$ cat src/rtl/mem_arbiter_pkg.sv
// rtl/mem_arbiter_pkg.sv - shared owner encoding and response-tag type for mem_arbiter
package mem_arbiter_pkg;

    // Which port owns a memory access.
    localparam logic OWN_IF = 1'b0;
    localparam logic OWN_D  = 1'b1;

    // Tag for the single outstanding read: valid plus owner.
    typedef struct packed {
        logic valid;
        logic owner;
    } rsp_tag_t;

    localparam int RSP_TAG_W = $bits(rsp_tag_t);

    localparam rsp_tag_t RSP_TAG_IDLE = '{valid: 1'b0, owner: OWN_IF};

endpackage

$ cat src/rtl/mem_arb_pick.sv
// rtl/mem_arb_pick.sv - two-input selector, fixed data priority or round-robin under MEM_ARB_RR_EN
import mem_arbiter_pkg::*;

module mem_arb_pick (
    input  logic if_req,
    input  logic d_req,
`ifdef MEM_ARB_RR_EN
    input  logic last_owner,
`endif
    output logic if_pick,
    output logic d_pick
);

`ifdef MEM_ARB_RR_EN
    // Round-robin: on contention the port that did not win last time goes first.
    always_comb begin
        if_pick = 1'b0;
        d_pick  = 1'b0;
        if (if_req && d_req) begin
            if (last_owner == OWN_IF) begin
                d_pick = 1'b1;
            end else begin
                if_pick = 1'b1;
            end
        end else begin
            if_pick = if_req;
            d_pick  = d_req;
        end
    end
`else
    // Fixed priority: the data port always wins, fetch waits.
    always_comb begin
        if_pick = 1'b0;
        d_pick  = 1'b0;
        if (d_req) begin
            d_pick = 1'b1;
        end else if (if_req) begin
            if_pick = 1'b1;
        end
    end
`endif

endmodule

$ cat src/rtl/mem_arbiter.sv
// rtl/mem_arbiter.sv - fetch/data arbiter onto a unified synchronous-read memory; MEM_ARB_RR_EN selects round-robin
import mem_arbiter_pkg::*;

module mem_arbiter #(
    parameter int AW = 16,
    parameter int DW = 16
) (
    input  logic          clk,
    input  logic          reset,
    input  logic          if_req,
    input  logic [AW-1:0] if_addr,
    output logic          if_gnt,
    output logic          if_rvalid,
    output logic [DW-1:0] if_rdata,
    input  logic          d_req,
    input  logic          d_we,
    input  logic [AW-1:0] d_addr,
    input  logic [DW-1:0] d_wdata,
    output logic          d_gnt,
    output logic          d_rvalid,
    output logic [DW-1:0] d_rdata,
    output logic [AW-1:0] mem_addr,
    output logic          mem_we,
    output logic [DW-1:0] mem_wd,
    input  logic [DW-1:0] mem_rd
);

    logic     if_pick;
    logic     d_pick;
    logic     rd_grant;
    rsp_tag_t rsp_tag;

`ifdef MEM_ARB_RR_EN
    logic last_owner;
`endif

    mem_arb_pick u_pick (
        .if_req     (if_req),
        .d_req      (d_req),
`ifdef MEM_ARB_RR_EN
        .last_owner (last_owner),
`endif
        .if_pick    (if_pick),
        .d_pick     (d_pick)
    );

    // Grants are held off while reset is asserted so the memory sees no access.
    assign if_gnt = if_pick & reset;
    assign d_gnt  = d_pick  & reset;

    // Route the granted port onto the memory bus; idle bus is all zeros.
    always_comb begin
        mem_addr = '0;
        mem_we   = 1'b0;
        mem_wd   = '0;
        if (d_gnt) begin
            mem_addr = d_addr;
            mem_we   = d_we;
            mem_wd   = d_wdata;
        end else if (if_gnt) begin
            mem_addr = if_addr;
        end
    end

    // A granted read (fetch, or data with we low) produces a response next cycle.
    assign rd_grant = if_gnt | (d_gnt & ~d_we);

    // Response tag: records who owns the read issued this cycle; lives one cycle.
    always_ff @(posedge clk or negedge reset) begin
        if (!reset) begin
            rsp_tag <= RSP_TAG_IDLE;
        end else begin
            rsp_tag.valid <= rd_grant;
            rsp_tag.owner <= d_gnt ? OWN_D : OWN_IF;
        end
    end

`ifdef MEM_ARB_RR_EN
    // Last-owner register: updated on every grant, read or write.
    always_ff @(posedge clk or negedge reset) begin
        if (!reset) begin
            last_owner <= OWN_IF;
        end else if (d_gnt) begin
            last_owner <= OWN_D;
        end else if (if_gnt) begin
            last_owner <= OWN_IF;
        end
    end
`endif

    // Steer the memory read data to the tag owner; the other port sees zero.
    assign if_rvalid = rsp_tag.valid & (rsp_tag.owner == OWN_IF);
    assign d_rvalid  = rsp_tag.valid & (rsp_tag.owner == OWN_D);
    assign if_rdata  = if_rvalid ? mem_rd : '0;
    assign d_rdata   = d_rvalid  ? mem_rd : '0;

endmodule

$ cat config.mk
export PLATFORM = ihp-sg13g2
export DESIGN_NAME = mem_arbiter
export DESIGN_NICKNAME = d
export VERILOG_FILES = /design/src/rtl/mem_arbiter_pkg.sv /design/src/rtl/mem_arb_pick.sv /design/src/rtl/mem_arbiter.sv
export SDC_FILE = /design/constraint.sdc
export NUM_CORES = 1
export LEC_CHECK = 0
export BUFFER_PORTS_ARGS = -buffer_cell sg13g2_buf_2
export CAP_MARGIN = 0
export CORE_MARGIN = 25
export CORE_UTILIZATION = 31
export DETAILED_ROUTE_END_ITERATION = 10
export PLACE_DENSITY_LB_ADDON = 0.05
export SLEW_MARGIN = 20
export SYNTH_ARGS = -nofsm -noshare
export SYNTH_HDL_FRONTEND = slang
export SYNTH_SLANG_ARGS = --single-unit
export TNS_END_PERCENT = 50
$ cat constraint.sdc
create_clock -name clk -period 0.9 [get_ports clk]
set_clock_uncertainty 0.15 [all_clocks]
set_input_delay 0.09 -clock clk [delete_from_list [all_inputs] [get_ports clk]]
set_output_delay 0.09 -clock clk [all_outputs]
set_load 0.01 [all_outputs]
==> out/summary.txt <==
Metal4 wire length: 72 um
crit path to: if_rdata[2]
Core Area: 3860 sq um
Final Critical Period: 1.00 ns
worst slew pin tran: 0.110 ns
final core occ: 68.1%
Vias: 1237
Net Count, Synth: 190
hpwl dp: 6.62 mm
wire length on Metal3: 2.96 mm
Compound-Gate Fraction of Synth Area: 11.2%
cts hold-fix bufs: 0
Placed Area: 2480 sq um
area of the die: 13100 sq um
Setup crit end kind: output port
Final Max Slew Viols: 0
WL per Instance: 27.3 um
dpl ws: -0.00557 ns
CTS H-tree lvls: 1
initial core utilization: 33.6%
Synth Register Bits: 2
global routing usage on Metal4: 0%
final wirelength: 7.40 mm
Final nets: 342
Metal3 Use GR: 10.0%
Slew headroom: 95.6%
Syn Area/Cell: 10.7 sq um
top cell type by total area after synthesis: and2_1
Clock Path Buffers: 2
Peak Freq: 999 MHz
crit share post-route: 111%
Biggest register: rsp_tag
RePlAce Congestion: 0.598
Ports: 138
vias in the first global route: 1216
Mapped Area: 1300 sq um
Cells after Synth: 121
post-DR vias/cell: 4.56
Peak VDD IR: 2.62 mV
P_leak: 104 nW
synth unique cells: 15
first-pass GRT wire length: 9.75 mm
P per Cell Area: 234 nW/um^2
CTS Buf Count: 3
width of the die: 115 um
failing checks: negative setup slack
GR peak layer: Metal2
# rows: 16
area delta synth->final: 103%
Final ANT Viol Nets: 0
Req. time, crit path: 0.66 ns
yosys warns: 1
Initial DRT Pass Iterations: 4
worst setup margin: -0.101 ns
post-synthesis mux area share: 0%
CTS clock-pin slew for the worst setup and hold paths: 0.02 ns
Root Buffer Master: buf_2
Crit Path Class: reg2out
fin cells: 271
Port Buffers: 137
final instance area: 2630 sq um
diode count: 0
biggest regs: rsp_tag x2
Synth top area share: 35.7%
outcome: finished, violations left
largest family of logic cells by synthesized area: simple AND/OR/NAND/NOR gates
unrepaired setup endpoints after global routing: yes
GRT Resource Usage Total: 7.24%
maxcap violations: 0
Clock Sinks: 2
DRT iter0 DRCs: 77
Worst Hold Class: in2reg
DIE HEIGHT: 115 um
final setup violation count: 31
final hold viol count: 0
DRC: 0
Tapcell Cnt: 0
Pwr Total: 0.615 mW
Critical Path Source Type: flip-flop
post-synthesis sequential area ratio: 7.56%
placed instance count: 265
max reg flops: 2
GR Overflow Total: 0
initial antenna violation count: 0
top area cells in the synthesized netlist: and2_1 (36%), nand3_1 (11%), o21ai_1 (11%)
critical path launch point: rsp_tag[1]
max-fanout violation count: 0
share of cells above drive strength 1: 59.4%
TritonCTS clock tree: done
GRT Metal2 Usage: 20.2%
Metal2 wire length: 4.37 mm
CP max FO: 4
CP Data Arrival Time: 0.76 ns
largest net degree at the start of global routing: 9
simple-gate portion of the synthesized area: 60.8%
XOR/XNOR Fraction of Synth Area: 0%
## routing by layer
| metal | vias up | share of wire (%) |
|---|---|---|
| Metal1 | 689 | - |
| Metal2 | 531 | 59 |
| Metal3 | 17 | 40 |
| Metal4 | 0 | 0.97 |
| Metal5 | - | 0 |
## through the flow
stage | hold WS, ns | setup TNS [ns]
after global routing | 0.0315 | -4.14
final | 0.0228 | -2.30
after detailed placement | 0.162 | -0.0142
after floorplan | 0.0370 | 0
after CTS | 0.0228 | -2.27
after global placement | 0.165 | 0
## cell type report
cell class	instances	area (sq um)
Multi-Input combinational cell	105	934
Sequential cell	2	99.8
Inverter	1	5.44
Fill cell	210	1230
Timing Repair Buffer	160	1560
Clock buffer	3	27.2
## worst min path at each step
stage	startpoint	slack (ns)	end	cells after the start
floorplan	reset	0.04	rsp_tag[0]	0
global placement	d_we	0.17	rsp_tag[1]	3
detailed placement	d_we	0.16	rsp_tag[1]	3
CTS	d_we	0.02	rsp_tag[1]	3
global route	d_we	0.03	rsp_tag[1]	3
finish	d_we	0.02	rsp_tag[1]	3
## cells by family (layout without fill, tap and decap cells)
logic type | count (synthesis) | after routing
AOI/OAI and AO/OA | 16 | 16
buffers and inverters | 14 | 164
DFF | 2 | 2
and+or+nand+nor | 89 | 89
## synthesized netlist by cell type
cell / number
o21ai_1: 16
or2_1: 1
inv_1: 1
nand2_1: 17
and2_1: 51
and3_1: 1
nand2b_2: 1
buf_8: 5
buf_16: 2
dfrbpq_1: 2
nor2b_2: 1
nand3_1: 16
buf_2: 4
buf_1: 2
nor2_1: 1
## cell usage in the layout (no fill, tap or decap), drive strengths merged, types with 2 or more instances in the layout
master | Yosys | layout
nand3 | 16 | 16
nand2 | 17 | 17
o21ai | 16 | 16
buf | 13 | 163
and2 | 51 | 51
dfrbpq | 2 | 2
## critical path, cell delays in order, from the launching register on
cell	delay [ns]
dfrbpq_1	0.18
nor2b_2	0.15
buf_2	0.12
and2_1	0.09
buf_2	0.09
## power by group
group          switching [mW]  total [mW]  internal (mW)
Clock                  0.0321      0.0967         0.0646
Sequential            0.00151       0.128          0.126
Combinational           0.171       0.391          0.220
Total                   0.204       0.615          0.411
## what timing repair did
item,in CTS,in global routing
setup buffers,2,1
gates resized for setup,9,8
pin swaps,33,2
setup endpoints to repair,32,52
endpoints found under the hold margin,0,0
(Power assumes the default switching activity.)
